This run uses the ASAP7 PDK with modified .lib files. The gates' delay, capacitance and power values were changed, so the results differ from those of the original ASAP7. The other PDK files (.lef, .gds, wire RC) are unchanged.

$ cat src/rtl/cpu_defs.sv
// Shared MIPS32 pipeline definitions: load-type encodings and the hardwired zero register.
// Imported by the writeback stage and by any forwarding logic that reuses load alignment.
package cpu_defs;

  localparam logic [2:0] LT_LB  = 3'd0;
  localparam logic [2:0] LT_LBU = 3'd1;
  localparam logic [2:0] LT_LH  = 3'd2;
  localparam logic [2:0] LT_LHU = 3'd3;
  localparam logic [2:0] LT_LW  = 3'd4;

  localparam logic [4:0] REG_ZERO = 5'd0;

endpackage

$ cat src/rtl/load_align.sv
// Little-endian load alignment and sign/zero extension; purely combinational, no flow control.
// Undefined load types fall back to the full word.
module load_align
  import cpu_defs::*;
(
  input  logic [31:0] rdata,
  input  logic [1:0]  boff,
  input  logic [2:0]  ltype,
  output logic [31:0] data
);

  logic [7:0]  byte_sel;
  logic [15:0] half_sel;

  always_comb begin
    byte_sel = rdata[{boff, 3'b000} +: 8];
    // Halfword loads ignore boff[0]; misalignment is trapped upstream.
    half_sel = boff[1] ? rdata[31:16] : rdata[15:0];
    case (ltype)
      LT_LB:   data = {{24{byte_sel[7]}}, byte_sel};
      LT_LBU:  data = {24'd0, byte_sel};
      LT_LH:   data = {{16{half_sel[15]}}, half_sel};
      LT_LHU:  data = {16'd0, half_sel};
      default: data = rdata;
    endcase
  end

endmodule

$ cat src/rtl/wb_writeback.sv
// MEM/WB register and sole register-file write port; one cycle from capture to write.
// Aux (mul/div) writes fill idle slots; after AUX_MAX_WAIT unserved cycles one is forced and wb_stall_o holds the pipe.
module wb_writeback
  import cpu_defs::*;
#(
  parameter int DATA_W       = 32,
  parameter int ADDR_W       = 5,
  parameter int AUX_MAX_WAIT = 4
) (
  input  logic              clk,
  input  logic              rst,
  input  logic              mem_valid_i,
  input  logic              mem_wreg_i,
  input  logic [ADDR_W-1:0] mem_waddr_i,
  input  logic [DATA_W-1:0] mem_result_i,
  input  logic              mem_is_load_i,
  input  logic [2:0]        mem_ltype_i,
  input  logic [1:0]        mem_boff_i,
  input  logic [DATA_W-1:0] mem_rdata_i,
  input  logic              stall_i,
  input  logic              flush_i,
  input  logic              aux_req_i,
  input  logic [ADDR_W-1:0] aux_addr_i,
  input  logic [DATA_W-1:0] aux_data_i,
  output logic              aux_ack_o,
  output logic              wb_stall_o,
  output logic              writeEnable_o,
  output logic [ADDR_W-1:0] writeAddr_o,
  output logic [DATA_W-1:0] writeData_o
);

  localparam int CNT_W = $clog2(AUX_MAX_WAIT + 1);

  logic              valid;
  logic              wreg;
  logic              committed;
  logic [ADDR_W-1:0] waddr;
  logic [DATA_W-1:0] wdata;
  logic [CNT_W-1:0]  wait_cnt;

  logic [DATA_W-1:0] aligned;
  logic [DATA_W-1:0] mem_data;
  logic              forced;
  logic              pending;
  logic              pipe_sel;
  logic              aux_sel;
  logic              hold;

  load_align u_align (
    .rdata (mem_rdata_i),
    .boff  (mem_boff_i),
    .ltype (mem_ltype_i),
    .data  (aligned)
  );

  assign mem_data = mem_is_load_i ? aligned : mem_result_i;

  always_comb begin
    forced   = rst && aux_req_i && (wait_cnt == CNT_W'(AUX_MAX_WAIT));
    pending  = rst && valid && wreg && (waddr != ADDR_W'(REG_ZERO)) && !committed;
    pipe_sel = pending && !forced;
    aux_sel  = rst && aux_req_i && !pipe_sel;
    hold     = stall_i || forced;

    wb_stall_o    = forced;
    aux_ack_o     = 1'b0;
    writeEnable_o = 1'b0;
    writeAddr_o   = '0;
    writeData_o   = '0;
    // An aux write to r0 still consumes its slot and is acked, but nothing is written.
    if (aux_sel) begin
      aux_ack_o = 1'b1;
      if (aux_addr_i != ADDR_W'(REG_ZERO)) begin
        writeEnable_o = 1'b1;
        writeAddr_o   = aux_addr_i;
        writeData_o   = aux_data_i;
      end
    end else if (pipe_sel) begin
      writeEnable_o = 1'b1;
      writeAddr_o   = waddr;
      writeData_o   = wdata;
    end
  end

  always_ff @(posedge clk) begin
    if (!rst) begin
      valid     <= 1'b0;
      wreg      <= 1'b0;
      committed <= 1'b0;
      waddr     <= '0;
      wdata     <= '0;
      wait_cnt  <= '0;
    end else begin
      if (aux_req_i && !aux_ack_o) begin
        if (wait_cnt != CNT_W'(AUX_MAX_WAIT))
          wait_cnt <= wait_cnt + 1'b1;
      end else begin
        wait_cnt <= '0;
      end

      // committed keeps a held entry from being written twice.
      if (flush_i) begin
        valid <= 1'b0;
      end else if (hold) begin
        if (pipe_sel)
          committed <= 1'b1;
      end else begin
        valid     <= mem_valid_i;
        wreg      <= mem_wreg_i;
        waddr     <= mem_waddr_i;
        wdata     <= mem_data;
        committed <= 1'b0;
      end
    end
  end

endmodule

$ cat config.mk
export PLATFORM = asap7
export DESIGN_NAME = wb_writeback
export DESIGN_NICKNAME = d
export VERILOG_FILES = /design/src/rtl/cpu_defs.sv /design/src/rtl/load_align.sv /design/src/rtl/wb_writeback.sv
export SDC_FILE = /design/constraint.sdc
export NUM_CORES = 1
export LEC_CHECK = 0
export ABC_CLOCK_PERIOD_IN_PS = 286
export BUFFER_PORTS_ARGS = -buffer_cell BUFx4_ASAP7_75t_R
export CORE_UTILIZATION = 40
export CORNER = TC
export DETAILED_ROUTE_END_ITERATION = 8
export PLACE_DENSITY_LB_ADDON = 0.15
export SLEW_MARGIN = 10
export SYNTH_ARGS = -nofsm -noshare
export SYNTH_HDL_FRONTEND = slang
export SYNTH_SLANG_ARGS = --single-unit
export TC_NLDM_LIB_FILES = /design/modified/asap7sc7p5t_AO_RVT_TT_nldm_211120.lib /design/modified/asap7sc7p5t_INVBUF_RVT_TT_nldm_220122.lib /design/modified/asap7sc7p5t_OA_RVT_TT_nldm_211120.lib /design/modified/asap7sc7p5t_SIMPLE_RVT_TT_nldm_211120.lib /design/modified/asap7sc7p5t_SEQ_RVT_TT_nldm_220123.lib
export TNS_END_PERCENT = 20
$ cat constraint.sdc
# times in ps, capacitances in fF
create_clock -name clk -period 286 [get_ports clk]
set_clock_uncertainty 10 [all_clocks]
set_input_delay 57.2 -clock clk [delete_from_list [all_inputs] [get_ports clk]]
set_output_delay 57.2 -clock clk [all_outputs]
set_load 1 [all_outputs]
$ cat asap7_excerpts/config.mk
# Excerpt of asap7/config.mk
# The design's config.mk overrides what is set with ?=.
export DONT_USE_CELLS          = *x1p*_ASAP7* *xp*_ASAP7*
export DONT_USE_CELLS          += SDF* ICG*
export MIN_ROUTING_LAYER       ?= M2
export MIN_CLK_ROUTING_LAYER   ?= M4
export MAX_ROUTING_LAYER       ?= M7
$ cat asap7_excerpts/tech.lef
# Excerpt of asap7/lef/asap7_tech_1x_201209.lef
LAYER M2
  TYPE ROUTING ;
  DIRECTION HORIZONTAL ;
  WIDTH 0.018 ;
  PITCH 0.045 0.036 ;
END M2
LAYER M3
  TYPE ROUTING ;
  DIRECTION VERTICAL ;
  PITCH 0.036 ;
  WIDTH 0.018 ;
END M3
LAYER M4
  TYPE ROUTING ;
  DIRECTION HORIZONTAL ;
  PITCH 0.048 ;
  WIDTH 0.024 ;
END M4
LAYER M5
  TYPE ROUTING ;
  DIRECTION VERTICAL ;
  PITCH 0.048 ;
  WIDTH 0.024 ;
END M5
LAYER M6
  TYPE ROUTING ;
  DIRECTION HORIZONTAL ;
  PITCH 0.064 ;
  WIDTH 0.032 ;
END M6
LAYER M7
  TYPE ROUTING ;
  DIRECTION VERTICAL ;
  PITCH 0.064 ;
  WIDTH 0.032 ;
  TYPE ROUTING ;
  DIRECTION VERTICAL ;
END M7
# Excerpt of asap7/lef/asap7sc7p5t_28_R_1x_220121a.lef
SITE asap7sc7p5t
  CLASS CORE ;
  SIZE 0.054 BY 0.270 ;
END asap7sc7p5t
$ cat asap7_excerpts/setRC.tcl
# Excerpt of asap7/setRC.tcl
# kohm/um and fF/um, for estimates until the routed wires are extracted.
set_layer_rc -layer M2 -resistance 4.62311E-02 -capacitance 1.84542E-01
set_layer_rc -layer M3 -resistance 3.63251E-02 -capacitance 1.53955E-01
set_layer_rc -layer M4 -resistance 2.03083E-02 -capacitance 1.89434E-01
set_layer_rc -layer M5 -resistance 1.93005E-02 -capacitance 1.71593E-01
set_layer_rc -layer M6 -resistance 1.18619E-02 -capacitance 1.76146E-01
set_layer_rc -layer M7 -resistance 1.25311E-02 -capacitance 1.47030E-01
set_wire_rc -signal -resistance 3.23151E-02 -capacitance 1.73323E-01
set_wire_rc -clock -resistance 5.13971E-02 -capacitance 1.44549E-01
$ cat asap7_excerpts/modified/cells.lib
/* modified .lib: these are not the original PDK's values */
/* Excerpt of the modified library that the flow read. Cells: for some kinds of gate, the type with
   the most instances after synthesis (run 1). Some cells of the worst setup path after synthesis
   (run 1) are included. Some of that path's arcs have their delay table, with only the index points
   near the path's slews and loads. Of an arc's conditions, only those that set its delay on the
   path are kept. The other tables are samples, cut to their first index points. All files have the
   units and conditions of the first. Everything else is left out. */
/* /design/modified/asap7sc7p5t_AO_RVT_TT_nldm_211120.lib (modified) */
library (asap7sc7p5t_AO_RVT_TT_nldm_211120) {
  delay_model : table_lookup;
  capacitive_load_unit (1,ff);
  leakage_power_unit : "1pW";
  time_unit : "1ps";
  voltage_unit : "1V";
  nom_voltage : 0.7;
  lu_table_template (delay_template_7x7_x1) {
    variable_1 : input_net_transition;
    variable_2 : total_output_net_capacitance;
  }
  power_lut_template (power_template_7x7_x1) {
    variable_1 : input_transition_time;
    variable_2 : total_output_net_capacitance;
  }
  cell (AO32x1_ASAP7_75t_R) {
    area : 0.11664;
    leakage_power () {
      value : 198.643;
    }
    pin (Y) {
      direction : output;
      function : "(A1 * A2 * A3) + (B1 * B2)";
      max_capacitance : 46.08;
      timing () {
        related_pin : "A2";
        timing_sense : positive_unate;
        timing_type : combinational;
        when : "(A1 * A3 * B1 * !B2)";
        cell_fall (delay_template_7x7_x1) {
          index_1 ("5, 10");
          index_2 ("0.72, 1.44");
          values ( \
            "24.84, 27.8742", \
            "26.0459, 29.0786" \
          );
        }
      }
      internal_power () {
        related_pin : "B2";
        when : "(!A1 * !A2 * !A3 * B1)";
        rise_power (power_template_7x7_x1) {
          index_1 ("5, 10");
          index_2 ("0.72, 1.44");
          values ( \
            "0.105815, 0.109653", \
            "0.103215, 0.107009" \
          );
        }
      }
    }
    pin (A1) {
      direction : input;
      capacitance : 0.693311;
    }
    pin (A2) {
      direction : input;
      capacitance : 0.575283;
    }
    pin (A3) {
      direction : input;
      capacitance : 0.642151;
    }
    pin (B1) {
      direction : input;
      capacitance : 0.61141;
    }
    pin (B2) {
      direction : input;
      capacitance : 0.553564;
    }
  }
}
/* /design/modified/asap7sc7p5t_INVBUF_RVT_TT_nldm_220122.lib (modified) */
library (asap7sc7p5t_INVBUF_RVT_TT_nldm_211120) {
  lu_table_template (delay_template_7x7_x1) {
    variable_1 : input_net_transition;
    variable_2 : total_output_net_capacitance;
  }
  cell (BUFx12f_ASAP7_75t_R) {
    area : 0.26244;
    pin (Y) {
      direction : output;
      function : "A";
      max_capacitance : 368.64;
      timing () {
        related_pin : "A";
        timing_sense : positive_unate;
        timing_type : combinational;
        cell_fall (delay_template_7x7_x1) {
          index_1 ("5, 10, 20, 40");
          index_2 ("5.76, 11.52");
          values ( \
            "17.5533, 20.1027", \
            "19.5711, 22.1274", \
            "23.3523, 25.8992", \
            "29.7959, 32.4269" \
          );
        }
      }
    }
    pin (A) {
      direction : input;
      capacitance : 2.15545;
    }
  }
  cell (BUFx2_ASAP7_75t_R) {
    area : 0.0729;
    leakage_power () {
      value : 261.938;
    }
    pin (Y) {
      direction : output;
      function : "A";
      max_capacitance : 92.16;
    }
    pin (A) {
      direction : input;
      capacitance : 0.491537;
    }
  }
  cell (BUFx6f_ASAP7_75t_R) {
    area : 0.1458;
    pin (Y) {
      direction : output;
      function : "A";
      max_capacitance : 184.32;
      timing () {
        related_pin : "A";
        timing_sense : positive_unate;
        timing_type : combinational;
        cell_rise (delay_template_7x7_x1) {
          index_1 ("5, 10, 20");
          index_2 ("5.76, 11.52");
          values ( \
            "18.4792, 23.0719", \
            "20.3433, 24.9426", \
            "23.9028, 28.4829" \
          );
        }
      }
    }
    pin (A) {
      direction : input;
      capacitance : 1.10664;
    }
  }
  cell (INVx1_ASAP7_75t_R) {
    area : 0.04374;
    leakage_power () {
      value : 58.321;
    }
    pin (Y) {
      direction : output;
      function : "!A";
      max_capacitance : 46.08;
      timing () {
        related_pin : "A";
        timing_sense : negative_unate;
        timing_type : combinational;
        cell_rise (delay_template_7x7_x1) {
          index_1 ("5, 10");
          index_2 ("0.72, 1.44");
          values ( \
            "6.97622, 9.93966", \
            "8.78635, 11.7321" \
          );
        }
      }
    }
    pin (A) {
      direction : input;
      capacitance : 0.68812;
    }
  }
}
/* /design/modified/asap7sc7p5t_OA_RVT_TT_nldm_211120.lib (modified) */
library (asap7sc7p5t_OA_RVT_TT_nldm_211120) {
  lu_table_template (delay_template_7x7_x1) {
    variable_1 : input_net_transition;
    variable_2 : total_output_net_capacitance;
  }
  cell (OA211x2_ASAP7_75t_R) {
    area : 0.11664;
    leakage_power () {
      value : 296.294;
    }
    pin (Y) {
      direction : output;
      function : "(A1 * B * C) + (A2 * B * C)";
      max_capacitance : 92.16;
      timing () {
        related_pin : "A1";
        timing_sense : positive_unate;
        timing_type : combinational;
        cell_rise (delay_template_7x7_x1) {
          index_1 ("5, 10");
          index_2 ("1.44, 2.88, 5.76");
          values ( \
            "21.0999, 24.4578, 30.0642", \
            "22.23, 25.5921, 31.1919" \
          );
        }
      }
    }
    pin (A1) {
      direction : input;
      capacitance : 0.556425;
    }
    pin (A2) {
      direction : input;
      capacitance : 0.589275;
    }
    pin (B) {
      direction : input;
      capacitance : 0.448946;
    }
    pin (C) {
      direction : input;
      capacitance : 0.461078;
    }
  }
}
/* /design/modified/asap7sc7p5t_SIMPLE_RVT_TT_nldm_211120.lib (modified) */
library (asap7sc7p5t_SIMPLE_RVT_TT_nldm_211120) {
  lu_table_template (delay_template_7x7_x1) {
    variable_1 : input_net_transition;
    variable_2 : total_output_net_capacitance;
  }
  power_lut_template (power_template_7x7_x1) {
    variable_1 : input_transition_time;
    variable_2 : total_output_net_capacitance;
  }
  cell (AND2x2_ASAP7_75t_R) {
    area : 0.08748;
    leakage_power () {
      value : 179.743;
    }
    pin (Y) {
      direction : output;
      function : "(A * B)";
      max_capacitance : 92.16;
      internal_power () {
        related_pin : "B";
        rise_power (power_template_7x7_x1) {
          index_1 ("5, 10, 20");
          index_2 ("1.44, 2.88, 5.76");
          values ( \
            "0.16284, 0.170212, 0.177761", \
            "0.159695, 0.166986, 0.174708", \
            "0.154029, 0.158261, 0.164995" \
          );
        }
      }
    }
    pin (A) {
      direction : input;
      capacitance : 0.570325;
    }
    pin (B) {
      direction : input;
      capacitance : 0.62106;
    }
  }
  cell (AND2x4_ASAP7_75t_R) {
    area : 0.1458;
    pin (Y) {
      direction : output;
      function : "(A * B)";
      max_capacitance : 184.32;
      timing () {
        related_pin : "A";
        timing_sense : positive_unate;
        timing_type : combinational;
        cell_rise (delay_template_7x7_x1) {
          index_1 ("10, 20");
          index_2 ("2.88, 5.76");
          values ( \
            "12.3662, 14.5623", \
            "13.7492, 15.9366" \
          );
        }
      }
    }
    pin (A) {
      direction : input;
      capacitance : 1.20693;
    }
    pin (B) {
      direction : input;
      capacitance : 1.16397;
    }
  }
  cell (AND4x2_ASAP7_75t_R) {
    area : 0.11664;
    pin (Y) {
      direction : output;
      function : "(A * B * C * D)";
      max_capacitance : 92.16;
      timing () {
        related_pin : "D";
        timing_sense : positive_unate;
        timing_type : combinational;
        cell_rise (delay_template_7x7_x1) {
          index_1 ("5, 10");
          index_2 ("2.88, 5.76, 11.52");
          values ( \
            "24.7526, 29.4277, 37.3957", \
            "25.3312, 30.0075, 37.9725" \
          );
        }
      }
    }
    pin (A) {
      direction : input;
      capacitance : 0.70104;
    }
    pin (B) {
      direction : input;
      capacitance : 0.650363;
    }
    pin (C) {
      direction : input;
      capacitance : 0.647446;
    }
    pin (D) {
      direction : input;
      capacitance : 0.667663;
    }
  }
  cell (NAND2x1_ASAP7_75t_R) {
    area : 0.08748;
    leakage_power () {
      value : 168.786;
    }
    pin (Y) {
      direction : output;
      function : "(!A) + (!B)";
      max_capacitance : 46.08;
      timing () {
        related_pin : "A";
        timing_sense : negative_unate;
        timing_type : combinational;
        cell_rise (delay_template_7x7_x1) {
          index_1 ("5, 10, 20");
          index_2 ("0.72, 1.44");
          values ( \
            "6.64134, 8.53843", \
            "7.7392, 9.69856", \
            "10.0804, 12.0029" \
          );
        }
      }
    }
    pin (A) {
      direction : input;
      capacitance : 1.15851;
    }
    pin (B) {
      direction : input;
      capacitance : 1.15869;
    }
  }
  cell (NOR2x2_ASAP7_75t_R) {
    area : 0.1458;
    leakage_power () {
      value : 265.884;
    }
    pin (Y) {
      direction : output;
      function : "(!A * !B)";
      max_capacitance : 92.16;
      timing () {
        related_pin : "A";
        timing_sense : negative_unate;
        timing_type : combinational;
        cell_fall (delay_template_7x7_x1) {
          index_1 ("10, 20");
          index_2 ("1.44, 2.88");
          values ( \
            "10.0298, 12.3897", \
            "13.043, 15.769" \
          );
        }
      }
    }
    pin (A) {
      direction : input;
      capacitance : 2.64518;
    }
    pin (B) {
      direction : input;
      capacitance : 2.80964;
    }
  }
  cell (OR2x2_ASAP7_75t_R) {
    area : 0.08748;
    leakage_power () {
      value : 229.785;
    }
    pin (Y) {
      direction : output;
      function : "(A) + (B)";
      max_capacitance : 92.16;
      timing () {
        related_pin : "A";
        timing_sense : positive_unate;
        timing_type : combinational;
        cell_rise (delay_template_7x7_x1) {
          index_1 ("5, 10");
          index_2 ("1.44, 2.88, 5.76");
          values ( \
            "11.7748, 13.9218, 17.7626", \
            "12.8975, 15.0547, 18.8972" \
          );
        }
      }
    }
    pin (A) {
      direction : input;
      capacitance : 0.456045;
    }
    pin (B) {
      direction : input;
      capacitance : 0.468688;
    }
  }
  cell (XOR2x2_ASAP7_75t_R) {
    area : 0.16038;
    leakage_power () {
      value : 220.151;
    }
    pin (Y) {
      direction : output;
      function : "(A * !B) + (!A * B)";
      max_capacitance : 92.16;
      timing () {
        related_pin : "A";
        timing_sense : positive_unate;
        timing_type : combinational;
        when : "!B";
        cell_rise (delay_template_7x7_x1) {
          index_1 ("5, 10");
          index_2 ("1.44, 2.88, 5.76");
          values ( \
            "21.7255, 25.41, 31.7247", \
            "22.8632, 26.5452, 32.8598" \
          );
        }
      }
    }
    pin (A) {
      direction : input;
      capacitance : 0.84717;
    }
    pin (B) {
      direction : input;
      capacitance : 0.894269;
    }
  }
}
/* /design/modified/asap7sc7p5t_SEQ_RVT_TT_nldm_220123.lib (modified) */
library (asap7sc7p5t_SEQ_RVT_TT_nldm_220123) {
  lu_table_template (delay_template_7x7) {
    variable_1 : input_net_transition;
    variable_2 : total_output_net_capacitance;
  }
  power_lut_template (passive_power_template_7x1) {
    variable_1 : input_transition_time;
  }
  cell (DFFHQNx1_ASAP7_75t_R) {
    area : 0.2916;
    leakage_power () {
      value : 459.474;
    }
    pin (QN) {
      direction : output;
      function : "IQN";
      max_capacitance : 46.08;
      timing () {
        related_pin : "CLK";
        timing_sense : non_unate;
        timing_type : rising_edge;
        cell_rise (delay_template_7x7) {
          index_1 ("5, 10, 20");
          index_2 ("0.72, 1.44");
          values ( \
            "45.0102, 49.6882", \
            "46.6668, 51.3501", \
            "49.7948, 54.4794" \
          );
        }
      }
    }
    pin (CLK) {
      direction : input;
      capacitance : 0.498473;
      internal_power () {
        when : "(!D * !QN)";
        fall_power (passive_power_template_7x1) {
          index_1 ("5, 10");
          values ( \
            "0.734511, 0.730118" \
          );
        }
      }
    }
    pin (D) {
      direction : input;
      capacitance : 0.586763;
    }
    ff (IQN,IQNN) {
      clocked_on : "CLK";
      next_state : "!D";
    }
  }
}
Results with the modified .lib:
* The excerpt's cells in the synthesized netlist (run 1)
Cells by type:
- AO32x1 | count 59, area of all instances 6.882 µm²
- INVx1 | count 46, area of all instances 2.012 µm²
- DFFHQNx1 | count 43, area of all instances 12.539 µm²
- AND2x2 | count 37, area of all instances 3.237 µm²
- BUFx2 | count 26, area of all instances 1.895 µm²
- OR2x2 | count 21, area of all instances 1.837 µm²
- OA211x2 | count 20, area of all instances 2.333 µm²
- BUFx12f | count 3, area of all instances 0.787 µm²
- BUFx6f | count 3, area of all instances 0.437 µm²
- NOR2x2 | count 3, area of all instances 0.437 µm²
- NAND2x1 | count 3, area of all instances 0.262 µm²
- XOR2x2 | count 1, area of all instances 0.160 µm²
- AND2x4 | count 1, area of all instances 0.146 µm²
- AND4x2 | count 1, area of all instances 0.117 µm²
- other types (15) | count 106, area of all instances 11.883 µm²
- total | count 373, area of all instances 44.965 µm²

* Cell delays on the worst setup path before layout (run 1)
OpenSTA, ideal clock, no wires.
Launch: kind input port to output port, input arrival 57.2 ps
Arc by arc:
- BUFx6f | arc A->Y, transitions rise->rise, input transition 0.0 ps, fanout 10, load 5.98 fF, cell delay 16.8 ps
- AND2x4 | arc A->Y, transitions rise->rise, input transition 14.1 ps, fanout 8, load 4.81 fF, cell delay 14.4 ps
- AND4x2 | arc D->Y, transitions rise->rise, input transition 9.6 ps, fanout 5, load 8.48 fF, cell delay 33.7 ps
- BUFx12f | arc A->Y, transitions rise->rise, input transition 28.9 ps, fanout 10, load 8.09 fF, cell delay 25.3 ps
- NOR2x2 | arc A->Y, transitions rise->fall, input transition 12.7 ps, fanout 2, load 1.60 fF, cell delay 11.1 ps
- BUFx6f | arc A->Y, transitions fall->fall, input transition 11.8 ps, fanout 10, load 9.06 fF, cell delay 24.6 ps
- BUFx12f | arc A->Y, transitions fall->fall, input transition 16.2 ps, fanout 10, load 5.70 fF, cell delay 21.9 ps
- AO32x1 | arc A2->Y, transitions fall->fall, input transition 9.3 ps, fanout 1, load 1.00 fF, cell delay 27.1 ps
End of the path: data arrival time 232.0 ps, data required time 218.8 ps, path slack -13.2 ps

Results with the modified .lib:
==> qor.yml, run 1 <==
finalSetupViolCount: 39
insertion_delay_ps: 60
r2r-end: "wdata[24]"
p_switching_mw: 0.140
cts-root-buf: "BUFx2"
slew_violations: 0
p_leak_nw: 123
period_needed_ps: 341
vias_per_cell: 7.53
reg2reg_setup_slack_ps: 38
core-area_um2: 108
grt_usage_pct: 10.5
initial_core_util_pct: 41.6
vdd.ir_drop.worst_v: 0.00376
clock.fmax_mhz: 2940
syn_avg_cell_area_um2: 0.121
async_flop_share_pct: 0
synth_cell_type_count: 29
die_y_um: 12.6
yosysSeqAreaShare_pct: 27.9
syn2layout_area_growth_pct: 46.8
routabilityCongestion: 0.579
ys_ff_latch: 43
fin_area_um2: 66.0
outcome: "complete, but fails checks"
postRouteAntennaNets: 0
grt_pass1_wl_mm: 2.17
p_clk_share_pct: 17.3
ys.flop_type: "DFFHQNx1"
drc: 0
placement.cell_area_um2: 62.6
dpl.hpwl_mm: 1.12
violations: "negative setup slack"
crit_type: "flip-flop to output port"
pwr-share-comb_pct: 34.5
cp-end-kind: "output port"
p_sw_share_pct: 27.3
cp_max_fo: 17
num_vias: 4623
clock_sinks: 43
drt_iter0_drc: 142
crit_arrival_ps: 273
synthesis.instances: 373
r2r-start: "wait_cnt[2]"
dr.pass1.iters: 4
hold_viol: 0
syn-cell-area_um2: 45.0
htree_levels: 2
powerDensity_nw_per_um2: 7770
num_antenna_cells: 0
finish.utilization_pct: 61.1
clkSlewWorstSetupHoldPaths_ps: 47
timing.hold.ws_ps: 4.98
power.share.sequential_pct: 48.1
slew-limit-headroom_pct: 75.7
syn_nets: 492
fp.dieW_um: 12.6
reg2regPathDepth: 6
rsz0062_at_grt: "yes"
maxCapViolations: 0
crit_end: "writeData_o[30]"
critPathLaunchType: "flip-flop"
totalWireLength_mm: 1.42
p_int_mw: 0.373
grt-ovfl-total: 0
fin_crit_sh_pct: 119
post_drt_wl_per_cell_um: 2.31
cts_tree: "built"
grt_pass1_vias: 4390
dieArea_um2: 159
required_ps: 219
num_rows: 38
cp-startpoint: "wait_cnt[2]"
drive_gt1_share_pct: 59.7
tightest_slew_ps: 77.6
nets: 656
io_buffers: 158
yosysWarnings: 1
cts_buffers: 5
hold_path_class: "primary input to flip-flop"
num_io_pins: 159
cts_buffer_depth: 2
grt_max_degree: 34
timing.final.ws_setup_ps: -54.6
==> worst max-delay path: stages, from the launching register on <==
cell and delay, ps:
DFFHQNx1 63, INVx2 15, AND4x2 30, NOR2x2 22, BUFx12f 27, AO32x1 31
BUFx4f 20
==> power by group through the flow <==
| stage | registers, mW | logic (mW) | clock network (mW) |
|---|---|---|---|
| after floorplan | 0.257 | 0.0977 | 0 |
| after global placement | 0.258 | 0.167 | 0 |
| after detailed placement | 0.258 | 0.169 | 0 |
| after CTS | 0.247 | 0.177 | 0.0891 |
| after global routing | 0.248 | 0.184 | 0.0948 |
| final | 0.247 | 0.177 | 0.0890 |
==> sequential cells by signal (all words and copies together) (netlist names) <==
signal     count
valid          1
wdata         32
committed      1
waddr          5
wait_cnt       3
wreg           1
==> synthesized netlist by cell type (2+ instances only) <==
master	count	area, um2
AND2x2	37	3.24
AND3x1	10	0.875
AND4x1	6	0.612
AO21x1	12	1.05
AO221x1	10	1.46
AO222x2	16	2.80
AO32x1	59	6.88
BUFx12f	3	0.787
BUFx2	26	1.90
BUFx3	6	0.525
BUFx6f	3	0.437
DFFHQNx1	43	12.5
INVx1	46	2.01
NAND2x1	3	0.262
NOR2x1	2	0.175
NOR2x2	3	0.437
OA211x2	20	2.33
OA21x2	13	1.33
OAI21x1	2	0.233
OR2x2	21	1.84
OR3x1	16	1.40
OR4x1	9	0.919
==> routing by layer <==
layer  track usage (%)  up-vias  routed length (um)  part of all wire, %
M6                   0        0                   0                    0
M4                3.38      105                 147                   10
M3                20.1      347                 654                   46
M2                22.8     2406                 506                   36
M1                   -     1765                   -                    -
M5                5.17        0                 111                  7.8
M7                   0        -                   0                    0
==> worst min path at each step <==
stage	from	endpoint	slack, ps	cells after the start
2_1_floorplan	valid	valid	45	2
6_report	flush_i	valid	5	3
5_1_grt	flush_i	valid	2	3
3_5_place_dp	valid	valid	47	2
4_1_cts	stall_i	valid	4	3
3_3_place_gp	valid	valid	47	2
==> per-stage QoR <==
| stage | setup TNS [ps] | worst slack (ps) | std cells | power (mW) |
|---|---|---|---|---|
| 2_1_floorplan | -199 | -9.97 | 373 | 0.355 |
| 3_3_place_gp | -1233 | -27.2 | 597 | 0.425 |
| 3_5_place_dp | -1334 | -29.4 | 597 | 0.427 |
| 4_1_cts | -1965 | -54.0 | 612 | 0.513 |
| 5_1_grt | -2296 | -63.1 | 614 | 0.526 |
| 6_report | -1970 | -54.6 | 614 | 0.513 |
==> logic make-up (layout without fill, tap and decap cells) <==
kind of cell / Yosys count / count (layout) / share of synthesized area (%)
AOI/OAI and AO/OA: 133 / 133 / 36.3
xor gates and xnor gates: 1 / 1 / 0.357
buffers and inverters: 85 / 250 / 12.7
DFF: 43 / 43 / 27.9
and+or+nand+nor: 111 / 111 / 22.8
==> cells in the final DEF (no fill, tap or decap), types with 2 or more instances in the layout <==
master	n
AND2x2	37
AND3x1	9
AND4x1	6
AO21x1	12
AO221x1	10
AO222x2	16
AO32x1	59
BUFx12f	6
BUFx2	5
BUFx3	21
BUFx4	121
BUFx4f	32
BUFx6f	16
DFFHQNx1	43
INVx1	45
INVx2	3
NAND2x1	3
NOR2x1	2
NOR2x2	3
OA211x2	20
OA21x2	13
OAI21x1	2
OR2x2	21
OR3x1	15
OR4x1	9
==> timing repair <==
item | CTS | global route
hold buffers | 0 | 0
gates resized for setup | 61 | 11
pin swaps | 15 | 14
endpoints found under the setup margin | 40 | 40
setup buffers | 3 | 1
cloned | 4 | 1
==> layout make-up <==
type | instances | area (um2)
tap | 76 | 2.22
inverter | 47 | 2.08
clock buffer | 6 | 0.467
clock inverter | 2 | 0.146
fill | 619 | 42.0
multi-input combinational | 245 | 26.8
sequential | 43 | 12.5
timing repair buffer | 195 | 21.7
Power figures use the tool's default switching activity.
==> run 2: changes to the inputs <==
--- a/config.mk
+++ b/config.mk
@@ -10,7 +10,7 @@
 export CORE_UTILIZATION = 40
 export CORNER = TC
 export DETAILED_ROUTE_END_ITERATION = 8
-export PLACE_DENSITY_LB_ADDON = 0.15
+export PLACE_DENSITY_LB_ADDON = 0.08
 export SLEW_MARGIN = 10
 export SYNTH_ARGS = -nofsm -noshare
 export SYNTH_HDL_FRONTEND = slang
Results with the modified .lib:
==> run 2 against run 1 <==
The flow still finishes with violations (negative setup slack); wire length decreased by 1.6%; global-route usage decreased by 0.39 points; largest cell class unchanged; combinational power about the same; final cell count increased by 0.49%; total power increased by 0.50%; clock-buffer cell count decreased by 1; critical path depth unchanged; sequential share of layout area increased by 0.084 points; final area decreased by 0.44%; die area unchanged; critical path type unchanged.
==> qor.yml, run 2 (synthesis gave the netlist of run 1 again) <==
gr-usage-m4_pct: 2.88  # -0.49 points
slowest_delay_ps: 70  # +7 ps
cp-end-kind: "output port"
core-area_um2: 108  # unchanged
dr.pass1.iters: 4  # unchanged
num_rows: 38  # unchanged
io_buffers: 158  # unchanged
critPathLaunchType: "flip-flop"
reg2reg_setup_slack_ps: 13  # -25 ps
num_io_pins: 159  # unchanged
drc: 0  # unchanged
cts_buffers: 5  # unchanged
n_fill_cell: 629  # +1.6%
finalSetupViolCount: 40  # +2.6%
cts_buffer_depth: 2  # unchanged
num_antenna_cells: 0  # unchanged
rsz0062_at_grt: "yes"
cp-startpoint: "wait_cnt[2]"
largest_reg_flops: 32  # unchanged
grt_pass1_vias: 4340  # -1.1%
finish.utilization_pct: 60.8  # -0.27 points
busiest_layer: "M2"
timing.hold.ws_ps: 11.8  # +6.85 ps
maxCapViolations: 0  # unchanged
drt_iter0_drc: 177  # +25%
slew_violations: 0  # unchanged
final_cell_mix: "120 x BUFx4, 59 x AO32x1, 45 x INVx1"
grt_usage_pct: 10.1  # -0.39 points
initial_core_util_pct: 41.6  # unchanged
slew-limit-headroom_pct: 76.1  # +0.40 points
hold_path_class: "primary input to flip-flop"
required_ps: 219  # about the same
routabilityCongestion: 0.554  # -4.2%
grt_max_degree: 33  # -2.9%
violations: "negative setup slack"
grt-ovfl-total: 0  # unchanged
period_needed_ps: 351  # +10.3 ps
htree_levels: 2  # unchanged
crit_arrival_ps: 284  # +10 ps
nets: 659  # +0.46%
drive_gt1_share_pct: 59.9  # +0.22 points
r2r-start: "wait_cnt[2]"
crit_end: "writeData_o[31]"
hold_viol: 0  # unchanged
num_vias: 4603  # -0.43%
cts_tree: "built"
clock.fmax_mhz: 2850  # -2.9%
dpl.hpwl_mm: 1.10  # -2.2%
postRouteAntennaNets: 0  # unchanged
powerDensity_nw_per_um2: 7850  # +0.94%
p_leak_nw: 120  # -1.9%
cp_max_fo: 8  # -9
cts-root-buf: "BUFx2"
m2_usage_pct: 22.3  # -0.50 points
insertion_delay_ps: 63  # +3 ps
timing.final.ws_setup_ps: -64.9  # -10.3 ps
die_y_um: 12.6  # unchanged
critPathSlowestCell: "DFFHQNx1"
top_register: "wdata"
clock_sinks: 43  # unchanged
tightest_slew_ps: 76.4  # -1.28 ps
post_drt_wl_per_cell_um: 2.27  # -2.1%
syn2layout_area_growth_pct: 46.2
reg_top3: "wdata x32, waddr x5, wait_cnt x3"
vias_per_cell: 7.46  # -0.92%
grt_pass1_wl_mm: 2.09  # -3.6%
fp.dieW_um: 12.6  # unchanged
layout_commonest_cell: "BUFx4"
outcome: "complete, but fails checks"
dieArea_um2: 159  # unchanged
r2r-end: "wdata[17]"
path_cells: "INVx2 -> AND4x2 -> NOR2x2 -> BUFx6f -> AO32x1 -> BUFx4f"
clkSlewWorstSetupHoldPaths_ps: 52  # +5 ps
reg2regPathDepth: 7  # +1
totalWireLength_mm: 1.40  # -1.6%
fin_crit_sh_pct: 123  # +3.6 points
m3_usage_pct: 18.6  # -1.4 points
vdd.ir_drop.worst_v: 0.00318  # -15%
crit_type: "flip-flop to output port"
## run 2: routing by layer
metal / wire length (um) / up-vias
M6: 0 / 0
M2: 510 / 2392
M7: 0 / -
M1: - / 1771
M4: 129 / 106
M3: 633 / 334
M5: 124 / 0
## run 2: how the worst min path moves through the flow
stage               cells past startpoint    end  startpoint
floorplan                               2  valid       valid
global placement                        2  valid       valid
detailed placement                      2  valid       valid
CTS                                     3  valid     flush_i
global route                            2   wreg  mem_wreg_i
finish                                  2   wreg  mem_wreg_i
## run 2: layout make-up
type / count / area [um2] / area share (%)
clock buffer: 5 / 0.365 / 0.555
clock inverter: 3 / 0.277 / 0.421
inverter: 47 / 2.08 / 3.17
multi-input combinational: 245 / 26.9 / 40.9
sequential: 43 / 12.5 / 19.1
tap: 76 / 2.22 / 3.37
timing repair buffer: 198 / 21.3 / 32.5
## run 2: where the power goes
part           internal (mW)  total (mW)  switching (mW)
clock                 0.0238      0.0942          0.0704
sequential             0.243       0.247         0.00370
combinational          0.101       0.174          0.0734
total                  0.368       0.516           0.148
## run 2: timing repair
| item | in CTS | in global routing |
|---|---|---|
| setup endpoints to repair | 40 | 48 |
| pin swaps | 10 | 10 |
| resized for setup | 46 | 20 |
| endpoints found under the hold margin | 0 | 1 |
| setup buffers | 2 | 4 |
| cloned | 2 | 4 |
| hold buffers | 0 | 2 |
## run 2: metrics by stage
stage | setup WS, ps | setup TNS (ps) | area, um2 | power, mW | cells
floorplan | -9.97 | -199 | 45.1 | 0.355 | 373
CTS | -73.1 | -2611 | 64.1 | 0.510 | 607
detailed placement | -30.5 | -878 | 62.2 | 0.425 | 595
global route | -72.9 | -2774 | 65.7 | 0.529 | 617
finish | -64.9 | -2441 | 65.7 | 0.516 | 617
global placement | -27.0 | -827 | 62.2 | 0.424 | 595
## run 2: critical path: cells and delay by family, from the launching register on
kind / cells / cell delay, ps
buf+inv: 3 / 71
simple gates: 2 / 50
flops: 1 / 70
compound gates: 1 / 29
==> run 3: changes to the inputs <==
--- a/config.mk
+++ b/config.mk
@@ -11,6 +11,7 @@
 export CORNER = TC
 export DETAILED_ROUTE_END_ITERATION = 8
 export PLACE_DENSITY_LB_ADDON = 0.08
+export SETUP_SLACK_MARGIN = 40.0
 export SLEW_MARGIN = 10
 export SYNTH_ARGS = -nofsm -noshare
 export SYNTH_HDL_FRONTEND = slang
Results with the modified .lib:
==> run 3 against run 2 <==
Largest power group unchanged; highest routed layer unchanged; critical endpoint is now writeData_o[6]; the flow still finishes with violations (negative setup slack); final area down 0.44%; sequential share of layout area grew 0.11 points; combinational power is essentially flat; register-to-register slack about the same; clock-buffer cell count unchanged; first-iteration DRC count down 1.1%; core utilization is 0.27 points lower.
==> qor.yml, run 3 (synthesis gave the netlist of run 1 again) <==
outcome: "complete, but fails checks"
violations: "negative setup slack"
die_y_um: 12.6  # unchanged
timing.final.ws_setup_ps: -64.4  # +0.500 ps
multi_input_area_um2: 26.8  # -0.27%
seq_area_um2: 12.6  # +0.12%
io_buffers: 158  # unchanged
period_needed_ps: 350  # -0.500 ps
place_inst: 595  # unchanged
totalWireLength_mm: 1.39  # -0.50%
final_cell_mix: "120 x BUFx4, 59 x AO32x1, 45 x INVx1"
initial_core_util_pct: 41.6  # unchanged
p_leak_nw: 120  # -0.55%
insertion_delay_ps: 63  # about the same
slowest_delay_ps: 69  # about the same
powerDensity_nw_per_um2: 7850  # about the same
r2r-end: "wdata[17]"
post_drt_wl_per_cell_um: 2.25  # -0.50%
cp_top_family: "flip-flops"
dieArea_um2: 159  # unchanged
crit_arrival_ps: 283  # about the same
vias_per_cell: 7.45  # -0.13%
vdd.ir_drop.worst_v: 0.00371  # +17%
finalSetupViolCount: 40  # unchanged
dr.pass1.iters: 4  # unchanged
cp_max_fo: 8  # unchanged
core-area_um2: 108  # unchanged
cp-end-kind: "output port"
path_cells: "INVx2 -> AND4x2 -> NOR2x2 -> BUFx6f -> AO32x1 -> BUFx6f"
r2r-start: "wait_cnt[2]"
tightest_slew_ps: 78.7  # +2.30 ps
final_cells: 617  # unchanged
cts-root-buf: "BUFx2"
grt_pass1_vias: 4353  # +0.30%
drc: 0  # unchanged
cts_buffer_depth: 2  # unchanged
required_ps: 219  # about the same
n_fill_cell: 629  # unchanged
hold_path_class: "primary input to flip-flop"
hold_viol: 0  # unchanged
crit_type: "flip-flop to output port"
num_io_pins: 159  # unchanged
grt_pass1_wl_mm: 2.09  # +0.14%
crit_top_cell: "BUFx6f"
min_path_cells: 2  # unchanged
cts_buffers: 5  # unchanged
timing.hold.ws_ps: 12.0  # +0.189 ps
reg2regPathDepth: 7  # unchanged
fin_crit_sh_pct: 123  # -0.17 points
drt_iter0_drc: 175  # -1.1%
critPathSlowestCell: "DFFHQNx1"
hold_end: "wreg"
num_vias: 4597  # -0.13%
fp.dieW_um: 12.6  # unchanged
htree_levels: 2  # unchanged
dpl.hpwl_mm: 1.10  # unchanged
clkSlewWorstSetupHoldPaths_ps: 52  # about the same
rsz0062_at_grt: "yes"
postRouteAntennaNets: 0  # unchanged
top_register: "wdata"
slew-limit-headroom_pct: 75.4  # -0.72 points
clock_sinks: 43  # unchanged
cp_num_buf_inv: 3  # unchanged
hold_start: "mem_wreg_i"
p_total_mw: 0.514  # -0.45%
critPathLaunchType: "flip-flop"
layout_commonest_cell: "BUFx4"
slew_violations: 0  # unchanged
clock.fmax_mhz: 2850  # +0.14%
cts_tree: "built"
grt-ovfl-total: 0  # unchanged
nets: 659  # unchanged
reg_top3: "wdata x32, waddr x5, wait_cnt x3"
tns_ps: -2405  # +36.8 ps
routabilityCongestion: 0.554  # unchanged
num_antenna_cells: 0  # unchanged
syn2layout_area_growth_pct: 45.5
largest_reg_flops: 32  # unchanged
num_rows: 38  # unchanged
drive_gt1_share_pct: 60.1  # +0.18 points
grt_usage_pct: 10.1  # about the same
maxCapViolations: 0  # unchanged
reg2reg_setup_slack_ps: 13  # about the same
grt_max_degree: 33  # unchanged
[run 3: per-layer routing]
layer	global-route usage, %	vias up	wire length [um]
M4	2.91	109	137
M6	0	0	0
M2	22.1	2360	497
M3	18.7	357	631
M5	5.85	0	125
M7	0	-	0
M1	-	1771	-
[run 3: cell type report]
type / count / area share [%]
Tap cell: 76 / 3.39
Clock inverter: 3 / 0.423
Clock buffer: 5 / 0.557
Sequential cell: 43 / 19.2
Inverter: 47 / 3.19
Multi-Input combinational cell: 245 / 41.0
Timing Repair Buffer: 198 / 32.3
[run 3: how the worst max path moves through the flow]
stage                      startpoint              end  depth (start not counted)
after CTS                 wait_cnt[2]  writeData_o[29]                          6
after global placement            rst  writeData_o[16]                          8
after detailed placement          rst  writeData_o[29]                          8
after floorplan                   rst  writeData_o[11]                          8
after global routing      wait_cnt[2]  writeData_o[10]                          6
final                     wait_cnt[2]   writeData_o[6]                          6
[run 3: metrics by stage]
step	worst slack [ps]	util [%]	instance area (um2)
after detailed placement	-30.5	57.6	62.2
after global routing	-71.4	60.6	65.4
after floorplan	-9.97	-	45.1
after CTS	-73.1	59.4	64.2
after global placement	-27.0	57.6	62.2
final	-64.4	60.6	65.4
[run 3: report_power, final]
part           leakage [nW]  internal [mW]  switching [mW]  total, mW
logic                  99.3         0.0997          0.0730      0.173
clock network          1.03         0.0238          0.0698     0.0935
registers              19.3          0.243         0.00368      0.247
total                   120          0.367           0.146      0.514
[run 3: worst reg2reg max path, stage by stage, from the launching register on]
cell and delay [ps]:
DFFHQNx1 69, INVx2 17, AND4x2 27, BUFx3 25, BUFx3 23, NOR2x2 14, OA31x2 45, AO222x2 47
[run 3: repair_timing]
| item | CTS | global route |
|---|---|---|
| cloned | 2 | 4 |
| pin swaps | 28 | 36 |
| resized for setup | 50 | 18 |
| setup buffers | 2 | 4 |
| hold buffers | 0 | 2 |
| endpoints found under the setup margin | 75 | 78 |
| endpoints found under the hold margin | 0 | 1 |
